File: src/rtl/divisor_pkg.sv
// divisor_pkg: shared state type and default widths for the sequential divider
package divisor_pkg;
    typedef enum logic [1:0] {IDLE, CALC, FIN} estado_t;
    localparam int WIDTH_N_DEF = 16;
    localparam int WIDTH_D_DEF = 8;
    localparam int CNT_W = $clog2(WIDTH_N_DEF);
endpackage

File: src/rtl/divisor_secuencial_paso_resta.sv
// paso_resta: one restoring-division step on the partial remainder
module paso_resta #(
    parameter int WIDTH_D = 8
) (
    input  logic [WIDTH_D:0]   r,
    input  logic               q_msb,
    input  logic [WIDTH_D-1:0] d,
    output logic [WIDTH_D:0]   r_sig,
    output logic               q_bit
);
    logic [WIDTH_D:0] t;
    // shift in the next dividend bit; a set r MSB means the shifted value already exceeds d
    always_comb begin
        t = {r[WIDTH_D-1:0], q_msb};
        q_bit = r[WIDTH_D] | (t >= {1'b0, d});
        r_sig = q_bit ? t - {1'b0, d} : t;
    end
endmodule

File: src/rtl/divisor_secuencial.sv
// divisor_secuencial: restoring divider, one quotient bit per clock, start/done handshake
module divisor_secuencial #(
    parameter int WIDTH_N = 16,
    parameter int WIDTH_D = 8
) (
    input  logic               clk,
    input  logic               rst_n,
    input  logic               start,
    input  logic [WIDTH_N-1:0] dividendo,
    input  logic [WIDTH_D-1:0] divisor,
    output logic [WIDTH_N-1:0] cociente,
    output logic [WIDTH_D-1:0] residuo,
    output logic               done,
    output logic               ocupado,
    output logic               div_cero
);
    import divisor_pkg::*;
    localparam int CW = $clog2(WIDTH_N);
    estado_t            estado, estado_sig;
    logic [WIDTH_N-1:0] q;
    logic [WIDTH_D-1:0] d;
    logic [WIDTH_D:0]   r, r_sig;
    logic               q_bit;
    logic [CW-1:0]      cnt;
    logic               dz;
    logic               cero;
    assign cero = divisor == '0;
    assign ocupado = estado != IDLE;
    paso_resta #(.WIDTH_D(WIDTH_D)) u_paso (
        .r(r),
        .q_msb(q[WIDTH_N-1]),
        .d(d),
        .r_sig(r_sig),
        .q_bit(q_bit)
    );
    // state register
    always_ff @(posedge clk or negedge rst_n) begin
        if (!rst_n) estado <= IDLE;
        else estado <= estado_sig;
    end
    // next state: a zero divisor skips the iterations and goes straight to FIN
    always_comb begin
        estado_sig = estado;
        case (estado)
            IDLE:    estado_sig = start ? (cero ? FIN : CALC) : IDLE;
            CALC:    estado_sig = (cnt == '0) ? FIN : CALC;
            FIN:     estado_sig = IDLE;
            default: estado_sig = IDLE;
        endcase
    end
    // datapath: capture operands, iterate, publish results on leaving FIN
    always_ff @(posedge clk or negedge rst_n) begin
        if (!rst_n) begin
            q        <= '0;
            d        <= '0;
            r        <= '0;
            cnt      <= '0;
            dz       <= 1'b0;
            cociente <= '0;
            residuo  <= '0;
            div_cero <= 1'b0;
            done     <= 1'b0;
        end else begin
            done <= 1'b0;
            case (estado)
                IDLE: if (start) begin
                    q   <= cero ? '1 : dividendo;
                    d   <= divisor;
                    r   <= cero ? {1'b0, dividendo[WIDTH_D-1:0]} : '0;
                    cnt <= CW'(WIDTH_N - 1);
                    dz  <= cero;
                end
                CALC: begin
                    r   <= r_sig;
                    q   <= {q[WIDTH_N-2:0], q_bit};
                    cnt <= cnt - CW'(1);
                end
                FIN: begin
                    cociente <= q;
                    residuo  <= r[WIDTH_D-1:0];
                    div_cero <= dz;
                    done     <= 1'b1;
                end
                default: ;
            endcase
        end
    end
endmodule

File: config.mk
export PLATFORM = ihp-sg13g2
export DESIGN_NAME = divisor_secuencial
export DESIGN_NICKNAME = d
export VERILOG_FILES = /design/src/rtl/divisor_pkg.sv /design/src/rtl/divisor_secuencial_paso_resta.sv /design/src/rtl/divisor_secuencial.sv
export SDC_FILE = /design/constraint.sdc
export NUM_CORES = 1
export LEC_CHECK = 0
export ABC_AREA = 1
export ABC_CLOCK_PERIOD_IN_PS = 1680
export BUFFER_PORTS_ARGS = -buffer_cell sg13g2_buf_2
export CORE_MARGIN = 20
export CORE_UTILIZATION = 40
export CTS_BUF_LIST = sg13g2_buf_8
export CTS_CLUSTER_SIZE = 8
export DETAILED_ROUTE_END_ITERATION = 6
export SETUP_SLACK_MARGIN = 0.02
export SLEW_MARGIN = 10
export SYNTH_ARGS = -nofsm -noshare
export SYNTH_HDL_FRONTEND = slang
export SYNTH_SLANG_ARGS = --single-unit
File: constraint.sdc
create_clock -name clk -period 1.68 [get_ports clk]
set_input_delay 0.252 -clock clk [delete_from_list [all_inputs] [get_ports clk]]
set_output_delay 0.252 -clock clk [all_outputs]
set_load 0.05 [all_outputs]
==> summary.md, run 1 <==
| Metric | Value |
|---|---|
| Setup Viol. Count Final | 0 |
| Cell Rows | 31 |
| Via count | 2692 |
| Num CTS Buffers | 17 |
| CP most frequent cell | nand3_1 |
| Outcome | complete, but fails checks |
| Worst setup margin | 0.1537 ns |
| Reg clk slew, reported paths | 0.03 ns |
| Syn. warnings | 1 |
| Psw | 2326 uW |
| Core Box Area | 0.01406 mm2 |
| Max-fanout violation count | 1 |
| GR Util All Layers | 0.06051 |
| Post-synthesis cell area | 0.005793 mm2 |
| Final Wtd Congestion | 0.5125 |
| Post-Route WL | 10810 um |
| Crit path from | q[15] |
| Primary FF master, synth | dfrbpq_1 |
| H-tree depth | 4 |
| Sw Share | 0.3257 |
| Final Hold Viols | 0 |
| Largest net degree at the start of global routing | 17 |
| Post-synth net total | 398 |
| Highest clock rate | 0.6552 GHz |
| Routed vias/inst | 5.585 |
| Final min period | 1.526 ns |
| Most frequent cells in the layout | 64 x dfrbpq_1, 58 x buf_2, 56 x inv_1, 53 x a21oi_1, 49 x nand2_1 |
| Max-cap viol count | 0 |
| Layout cell share with drive strength beyond 1 | 0.1784 |
| Worst-path maximum fanout | 4 |
| Commonest non-fill, non-tap cell in the layout | dfrbpq_1 |
| DR WL/cell | 22.43 um |
| Min-delay src | divisor[5] |
| Part of the power in registers | 0.469 |
| Arr. time, crit path | 1.63 ns |
| Worst-Margin Slew | 0.3567 ns |
| Total power | 7141 uW |
| Drc violations | 0 |
| R2r startpoint | q[15] |
| Pwr/cell area | 1029 mW/mm2 |
| Classification of the worst setup path | reg2reg |
| Worst rel slew slack | 0.8577 |
| Vias in the first global route | 2799 |
| Unrepaired setup endpoints after global routing | false |
| Power share of the combinational group | 0.361 |
| Sequential share of the synthesized area | 0.5581 |
| Slowest cell on crit path | dfrbpq_1 |
| Congestion Overflow GR | 0 |
| First-pass GRT wire length | 17550 um |
| Die height | 160.3 um |
| Io pins | 54 |
| Pleak | 0.4799 uW |
| Total clock sinks | 66 |
| Final antenna diode count | 0 |
| Initial antenna violation count | 0 |
| Peak supply drop | 11.78 mV |
| Initial core utilization | 0.4120 |
| HP Class | in2reg |
| Crit path cell chain | nor2_2, o21ai_1, nand2_1, nand2_2, nand2_2, nand3_1, nand3_1, nand2_2, nand3_1, nand3_1, buf_2, nand2_2, nand2_1, nand3_1, a21oi_1 |
| Area grow syn2layout | 19.76% |
| Worst skew pair latency | 0.22 ns |
| Tcrit/Tclk final | 0.9085 |
| Int Power | 4815 uW |
| Final setup TNS | 0 ns |
| Register bit total from synthesis | 66 |
| Req. time, crit path | 1.78 ns |
| Clock Root Buffer | buf_8 |
| Largest delay share family, worst path | simple AND/OR/NAND/NOR gates |
| Synth cell types | 25 |
| WP buf/inv | 1 |
| Clock skew | 0.004760 ns |
| Die Span X | 160.3 um |
| Max incr delay on CP | 0.21 ns |
| DP Worst Slack | 0.1298 ns |
| Setup crit start kind | register |
| Syn Inst Count | 371 |
| First drt pass iteration count | 4 |
| Clk buf depth | 2 |
| Detail Placement HPWL | 8531 um |
| Failing checks | max-fanout violations |
| Syn avg cell area | 15.62 um2 |
| Final #Nets | 497 |
| Die ar. | 0.02571 mm2 |
| Crit. End Element | register |
| Part of the power in the clock network | 0.170 |
| Tap Cells | 0 |
| I/O Buffers | 53 |
| Slew Limit Fails | 0 |
| DR iter-0 viols | 98 |
| TritonCTS clock tree | built |
| ANT nets after route | 0 |
cell usage after synthesis, types with 2 or more instances:
| library cell | n | area share |
|---|---|---|
| a21o_1 | 2 | 0.0044 |
| a21oi_1 | 53 | 0.083 |
| a22oi_1 | 12 | 0.022 |
| and2_1 | 3 | 0.0047 |
| buf_1 | 12 | 0.015 |
| dfrbpq_1 | 66 | 0.56 |
| inv_1 | 42 | 0.039 |
| inv_2 | 3 | 0.0038 |
| nand2_1 | 49 | 0.061 |
| nand2_2 | 4 | 0.0075 |
| nand2b_1 | 3 | 0.0047 |
| nand3_1 | 16 | 0.025 |
| nand3b_1 | 8 | 0.018 |
| nor2_1 | 47 | 0.059 |
| nor2b_1 | 7 | 0.011 |
| nor3_1 | 3 | 0.0047 |
| o21ai_1 | 26 | 0.041 |
| xnor2_1 | 6 | 0.015 |
| xor2_1 | 3 | 0.0075 |
final timing paths:
path / end / depth (start not counted) / slack [ns]
worst max-delay path: r[0] / 15 / 0.15
worst min-delay path: d[5] / 3 / 0.20
worst max register to register: r[0] / 15 / 0.15
worst min register to register: q[7] / 2 / 0.29
max in group asynchronous: d[1] / 3 / 0.88
min in group asynchronous: estado[0] / 1 / 0.26
registers in the layout, indices dropped and copies added (netlist names):
register and flops:
cociente 16, q 16, r 9, d 8, residuo 8, cnt 4, estado 2, div_cero 1
done 1, dz 1
worst register-to-register path, stage by stage (launching register included):
cell      delay (ns)
dfrbpq_1        0.21
nor2_2          0.06
o21ai_1         0.13
nand2_1         0.09
nand2_2         0.05
nand2_2         0.05
nand3_1         0.06
nand3_1         0.11
nand2_2         0.06
nand3_1         0.12
nand3_1         0.11
buf_2           0.12
nand2_2         0.05
nand2_1         0.04
nand3_1         0.07
a21oi_1         0.07
through the flow:
| step | instances | hold WS [ns] | util | cell area (um2) |
|---|---|---|---|---|
| floorplan | 371 | 0.2679 | - | 5793 |
| global placement | 448 | 0.2823 | 0.4572 | 6428 |
| detailed placement | 448 | 0.2863 | 0.4572 | 6428 |
| CTS | 479 | 0.1927 | 0.4911 | 6906 |
| global route | 482 | 0.1955 | 0.4934 | 6938 |
| finish | 482 | 0.2027 | 0.4934 | 6938 |
kinds of logic (layout without fill, tap and decap cells):
family,count (synthesis),after routing,share of synthesized area
multiplexers,1,1,0.003132
buffers and inverters,60,171,0.06640
flip-flops,66,66,0.5581
AO/OA/AOI/OAI,93,93,0.1506
XOR/XNOR,9,9,0.02255
AND/OR/NAND/NOR,142,142,0.1992
repair_timing:
action,CTS,global route
setup buffers,0,3
endpoints found under the setup margin,0,9
hold buffers,0,0
gates resized for setup,0,5
metal layers:
layer / global-route usage / wire length [um]
Metal5: 0 / 0
Metal2: 0.1519 / 5865
Metal3: 0.09660 / 4782
Metal4: 0 / 164
cell type report:
class	count	area, um2
fill	837	7123
sequential	66	3237
multi-input combinational	245	2179
timing repair buffer	95	794.7
clock buffer	17	401.0
inverter	45	250.4
clock inverter	14	76.20
power by group through the flow:
stage	Clock (uW)	Sequential, uW	Combinational, uW
2_1_floorplan	0	3690	1550
3_3_place_gp	0	3350	2480
3_5_place_dp	0	3370	2530
4_1_cts	1240	3360	2550
5_1_grt	1320	3410	2890
6_report	1210	3350	2580
No activity file was read; power rests on OpenSTA's default activity.
==> inputs of run 2 (changes only) <==
--- a/config.mk
+++ b/config.mk
@@ -17,4 +17,5 @@
 export SLEW_MARGIN = 10
 export SYNTH_ARGS = -nofsm -noshare
 export SYNTH_HDL_FRONTEND = slang
+export SYNTH_HIERARCHICAL = 1
 export SYNTH_SLANG_ARGS = --single-unit
==> summary.md, run 2 <==
| Metric | Value |
|---|---|
| DR iter-0 viols | 133 |
| Via count | 2797 |
| Outcome | complete, but fails checks |
| Metal3 Routed Length | 5409 um |
| Pleak | 0.5274 uW |
| Setup Viol. Count Final | 0 |
| Syn avg cell area | 16.57 um2 |
| HP Class | in2reg |
| Peak supply drop | 16.54 mV |
| R2r endpoint | r[0] |
| WL Metal4 | 165 um |
| R2r startpoint | d[1] |
| Syn Inst Count | 380 |
| Congestion Overflow GR | 0 |
| Classification of the worst setup path | reg2reg |
| Tap Cells | 0 |
| Highest clock rate | 0.6387 GHz |
| Post-synth top area cell | dfrbpq_1 |
| Failing checks | max-fanout violations |
| Worst rel slew slack | 0.8344 |
| Area grow syn2layout | 14.66% |
| Crit path from | d[1] |
| Slew Limit Fails | 0 |
| Req. time, crit path | 1.79 ns |
| Crit. End Element | register |
| Total clock sinks | 66 |
| ANT nets after route | 0 |
| Die ar. | 0.02738 mm2 |
| Io pins | 54 |
| Worst-Margin Slew | 0.4153 ns |
| Die Span X | 165.5 um |
| Final Hold Viols | 0 |
| Final min period | 1.566 ns |
| Hold Path Depth | 3 |
| DP Worst Slack | 0.06536 ns |
| Tcrit/Tclk final | 0.9319 |
| Largest net degree at the start of global routing | 17 |
| GR Util All Layers | 0.05936 |
| Sequential share of the synthesized area | 0.5134 |
| Clock Root Buffer | buf_8 |
| Synth top area share | 0.5134 |
| Post-Layout Cell Count | 490 |
| R2R Setup Slk | 0.11 ns |
| Worst setup margin | 0.1143 ns |
| H-tree depth | 4 |
| Final Wtd Congestion | 0.4978 |
| Clock skew | 0.004681 ns |
| Final antenna diode count | 0 |
| Commonest non-fill, non-tap cell in the layout | nand2_1 |
| I/O Buffers | 53 |
| Max-cap viol count | 0 |
| Register bit total from synthesis | 66 |
| Crit path capture | r[0] |
| DR WL/cell | 23.58 um |
| Initial core utilization | 0.4156 |
| TritonCTS clock tree | built |
| Worst skew pair latency | 0.23 ns |
| Commonest cells post-synth | 79 x nand2_1, 66 x dfrbpq_1, 49 x nor2_1 |
| Setup crit start kind | register |
| Max-fanout violation count | 1 |
| Biggest regs | cociente (16), q (16), r (9) |
| Die height | 165.5 um |
| Layout cell share with drive strength beyond 1 | 0.2041 |
| Worst-path maximum fanout | 6 |
| First-pass GRT wire length | 17910 um |
| Reg2reg path depth | 17 |
| Reg clk slew, reported paths | 0.03 ns |
| Primary FF master, synth | dfrbpq_1 |
| Pwr/cell area | 993.5 mW/mm2 |
| Syn. warnings | 4 |
| Detail Placement HPWL | 8962 um |
| Metal2 WL | 5979 um |
| Cells after DPL | 453 |
| Top cells by area, synth | dfrbpq_1 51%, nand2_1 9.1%, mux2_1 6.3% |
| Post-Route WL | 11550 um |
| Core Box Area | 0.01515 mm2 |
| Routed vias/inst | 5.708 |
| Most frequent cells in the layout | 78 x nand2_1, 62 x dfrbpq_1, 56 x buf_2, 49 x nor2_1 |
| Most frequent cell after synthesis | nand2_1 |
| Final setup TNS | 0 ns |
| Num CTS Buffers | 17 |
| Arr. time, crit path | 1.68 ns |
| Synth cell types | 24 |
| First drt pass iteration count | 4 |
| Clk buf depth | 2 |
| Vias in the first global route | 2833 |
| Post-synthesis cell area | 0.006298 mm2 |
| Post-synth net total | 407 |
| Drc violations | 0 |
| Initial antenna violation count | 0 |
| Cell Rows | 32 |
| Final #Nets | 505 |
| # hold bufs at CTS | 0 |
==> run 2: cell count changes after synthesis, moves of 7 or more <==
cell and delta:
nand3b_1 -7, buf_1 -12, nand3_1 +7, nand2_1 +30, inv_1 -16, buf_8 +9, mux2_1 +21, a21oi_1 -26
==> run 2: cells by family after synthesis <==
family | share of synthesized area
XOR/XNOR | 0.02305
flip-flops | 0.5134
AND/OR/NAND/NOR | 0.2170
AO/OA/AOI/OAI | 0.08896
buffers and inverters | 0.09422
multiplexers | 0.06339
==> run 2: critical path, cell delays in order (launching register included) <==
cell	delay (ns)
dfrbpq_2	0.18
inv_2	0.04
nor2_2	0.03
o21ai_1	0.13
nand2_1	0.09
nand2_2	0.05
nand2_2	0.05
nand3_1	0.06
nand3_1	0.12
nand2_2	0.06
nand3_1	0.11
nand3_1	0.10
buf_2	0.13
nand2_2	0.06
nand2_1	0.04
nand2_1	0.05
a22oi_1	0.08
nand2_1	0.06
==> run 2: report_power, final <==
part | switching [uW] | internal (uW) | total [uW]
combinational | 1490 | 1040 | 2530
clock | 476 | 760 | 1240
sequential | 310 | 3090 | 3410
==> run 2: final cells by class <==
cell class | count | area [um2]
inverter | 32 | 206.8
sequential | 66 | 3241
multi-input combinational | 264 | 2475
clock buffer | 17 | 401.0
timing repair buffer | 97 | 821.9
fill | 936 | 7933
clock inverter | 14 | 76.20
==> run 2: worst min path at each step <==
stage | start | to
final | divisor[0] | d[0]
after global routing | divisor[5] | d[5]
after CTS | divisor[0] | d[0]
after detailed placement | q[10] | q[10]
after global placement | q[10] | q[10]
after floorplan | q[10] | q[10]
==> run 2: per-stage QoR <==
stage,power (uW),hold slack [ns],cell area (um2),utilization
floorplan,5435,0.2711,6298,-
global placement,5815,0.2825,6686,0.4412
detailed placement,5871,0.2833,6686,0.4412
CTS,7126,0.2015,7163,0.4727
global route,7581,0.1980,7221,0.4765
finish,7174,0.2095,7221,0.4765
==> run 2: layer usage <==
metal | track usage | up-vias | share of wire
Metal1 | - | 1501 | -
Metal2 | 0.1428 | 1243 | 0.52
Metal3 | 0.09922 | 53 | 0.47
Metal4 | 0 | 0 | 0.014
Metal5 | 0 | - | 0
==> run 2: repair_timing <==
action	in CTS	in global routing
setup buffers	0	6
resized for setup	0	7
setup endpoints to repair	0	9
==> inputs of run 3 (changes only) <==
--- a/config.mk
+++ b/config.mk
@@ -6,7 +6,7 @@
 export NUM_CORES = 1
 export LEC_CHECK = 0
 export ABC_AREA = 1
-export ABC_CLOCK_PERIOD_IN_PS = 1680
+export ABC_CLOCK_PERIOD_IN_PS = 2000
 export BUFFER_PORTS_ARGS = -buffer_cell sg13g2_buf_2
 export CORE_MARGIN = 20
 export CORE_UTILIZATION = 40
==> constraint.sdc (replaced) <==
create_clock -name clk -period 2 [get_ports clk]
set_input_delay 0.3 -clock clk [delete_from_list [all_inputs] [get_ports clk]]
set_output_delay 0.3 -clock clk [all_outputs]
set_load 0.05 [all_outputs]
==> summary.md, run 3 (same netlist as run 2, synthesis figures left out) <==
| Metric | Value |
|---|---|
| Outcome | complete, but fails checks |
| Failing checks | max-fanout violations |
| Part of the power in registers | 0.482 |
| Post-Route WL | 11330 um |
| H-tree depth | 4 |
| GR Util All Layers | 0.05973 |
| Tap Cells | 0 |
| Reg clk slew, reported paths | 0.03 ns |
| Number of gates resized after CTS | 0 |
| Worst rel slew slack | 0.9048 |
| Drc violations | 0 |
| Peak supply drop | 21.11 mV |
| Worst-path maximum fanout | 8 |
| Final setup TNS | 0 ns |
| Post-layout util | 0.4726 |
| Commonest non-fill, non-tap cell in the layout | nand2_1 |
| Initial core utilization | 0.4156 |
| Final antenna diode count | 0 |
| Setup Viol. Count Final | 0 |
| Slew Limit Fails | 0 |
| Metal4 Track Usage GR | 0 |
| Final Hold Viols | 0 |
| Tcrit/Tclk final | 0.8569 |
| Io pins | 54 |
| Worst-Margin Slew | 0.2388 ns |
| Int Power | 4057 uW |
| Worst setup margin | 0.2863 ns |
| Total clock sinks | 66 |
| Req. time, crit path | 2.11 ns |
| Initial antenna violation count | 0 |
| Part of the power in the clock network | 0.174 |
| Clock skew | 0.005998 ns |
| ANT nets after route | 0 |
| HP Class | in2reg |
| Metal3 Use GR | 0.09987 |
| TritonCTS clock tree | built |
| Max-fanout violation count | 1 |
| Layout cell share with drive strength beyond 1 | 0.1893 |
| Gr busiest metal | Metal2 |
| Unrepaired setup endpoints after global routing | false |
| Vias in the first global route | 2912 |
| Largest net degree at the start of global routing | 17 |
| Setup Buffers After CTS | 0 |
| Clock Root Buffer | buf_8 |
| Setup crit start kind | register |
| Clk buf depth | 2 |
| DR iter-0 viols | 99 |
| Total power | 5924 uW |
| Pwr/cell area | 827.3 mW/mm2 |
| Crit. End Element | register |
| Classification of the worst setup path | reg2reg |
| Cell Rows | 32 |
| Die height | 165.5 um |
| Worst skew pair latency | 0.23 ns |
| Core Box Area | 0.01515 mm2 |
| Congestion Overflow GR | 0 |
| Fillers | 918 |
| Detail Placement HPWL | 8787 um |
| Sw Share | 0.3151 |
| First-pass GRT wire length | 18100 um |
| Final min period | 1.714 ns |
| DP Worst Slack | 0.2909 ns |
| Metal2 GRT Util | 0.1436 |
| Final Wtd Congestion | 0.4996 |
| Arr. time, crit path | 1.83 ns |
| First drt pass iteration count | 4 |
| Pleak | 0.5345 uW |
| Most frequent cells in the layout | 79 x nand2_1, 66 x dfrbpq_1, 54 x buf_2, 49 x nor2_1, 40 x inv_1 |
| DR WL/cell | 23.31 um |
| Final #Nets | 501 |
| Routed vias/inst | 5.648 |
| Biggest regs | cociente (16), q (16), r (9) |
| Psw | 1867 uW |
| Area grow syn2layout | 13.71% |
| # hold bufs at CTS | 0 |
| Num CTS Buffers | 17 |
| Die Span X | 165.5 um |
| Die ar. | 0.02738 mm2 |
| Highest clock rate | 0.5835 GHz |
| I/O Buffers | 53 |
| Max-cap viol count | 0 |
| Via count | 2745 |
| Power share of the combinational group | 0.343 |
==> run 3: changes by cell type in the layout (fill, tap and decap cells not counted), sizes merged <==
cell	delta
buf	-4
==> run 3: layout make-up <==
class,instances,area (um2),share of cell area
Sequential cell,66,3233,0.4515
Inverter,32,206.8,0.02888
Clock buffer,17,401.0,0.05599
Multi-Input combinational cell,264,2471,0.3451
Timing Repair Buffer,93,772.9,0.1079
Clock inverter,14,76.20,0.01064
==> run 3: power by group through the flow <==
stage / Combinational [uW] / Sequential [uW] / Clock [uW]
after detailed placement: 2030 / 2880 / 0
after global placement: 1990 / 2860 / 0
after CTS: 2050 / 2860 / 1050
final: 2030 / 2860 / 1030
after global routing: 2260 / 2910 / 1120
after floorplan: 1480 / 3080 / 0
==> run 3: layer usage <==
metal,vias up,wire (um)
Metal2,1238,5901
Metal3,23,5305
Metal4,0,122
Metal5,-,0
Metal1,1484,-
==> run 3: worst paths after layout <==
path	cells after the start	startpoint	slack, ns	to
setup / recovery	16	d[0]	0.29	r[5]
max in group asynchronous	3	rst_n	1.13	r[5]
setup reg to reg	16	d[0]	0.29	r[5]
hold reg to reg	2	q[12]	0.30	q[12]
min in group asynchronous	1	rst_n	0.33	cociente[8]
hold / removal	3	divisor[0]	0.26	d[0]
==> run 3: per-stage QoR <==
stage	cells	hold slack (ns)	instance area [um2]
5_1_grt	486	0.2456	7161
3_3_place_gp	455	0.2831	6684
2_1_floorplan	380	0.2711	6298
4_1_cts	486	0.2548	7161
3_5_place_dp	455	0.2865	6684
6_report	486	0.2630	7161
==> run 3: worst max-delay path: stages, from the launching register on <==
cell and delay (ns):
dfrbpq_1 0.23, inv_4 0.04, nor2_2 0.07, o21ai_1 0.10, nand2_1 0.06, nand2_2 0.06, nand2_2 0.04, nand3_1 0.10
nand3_1 0.08, nand2_2 0.06, nand3_1 0.06, nand3_1 0.23, buf_1 0.20, nor2_1 0.08, a21oi_1 0.05, a22oi_1 0.09
nand2_1 0.06
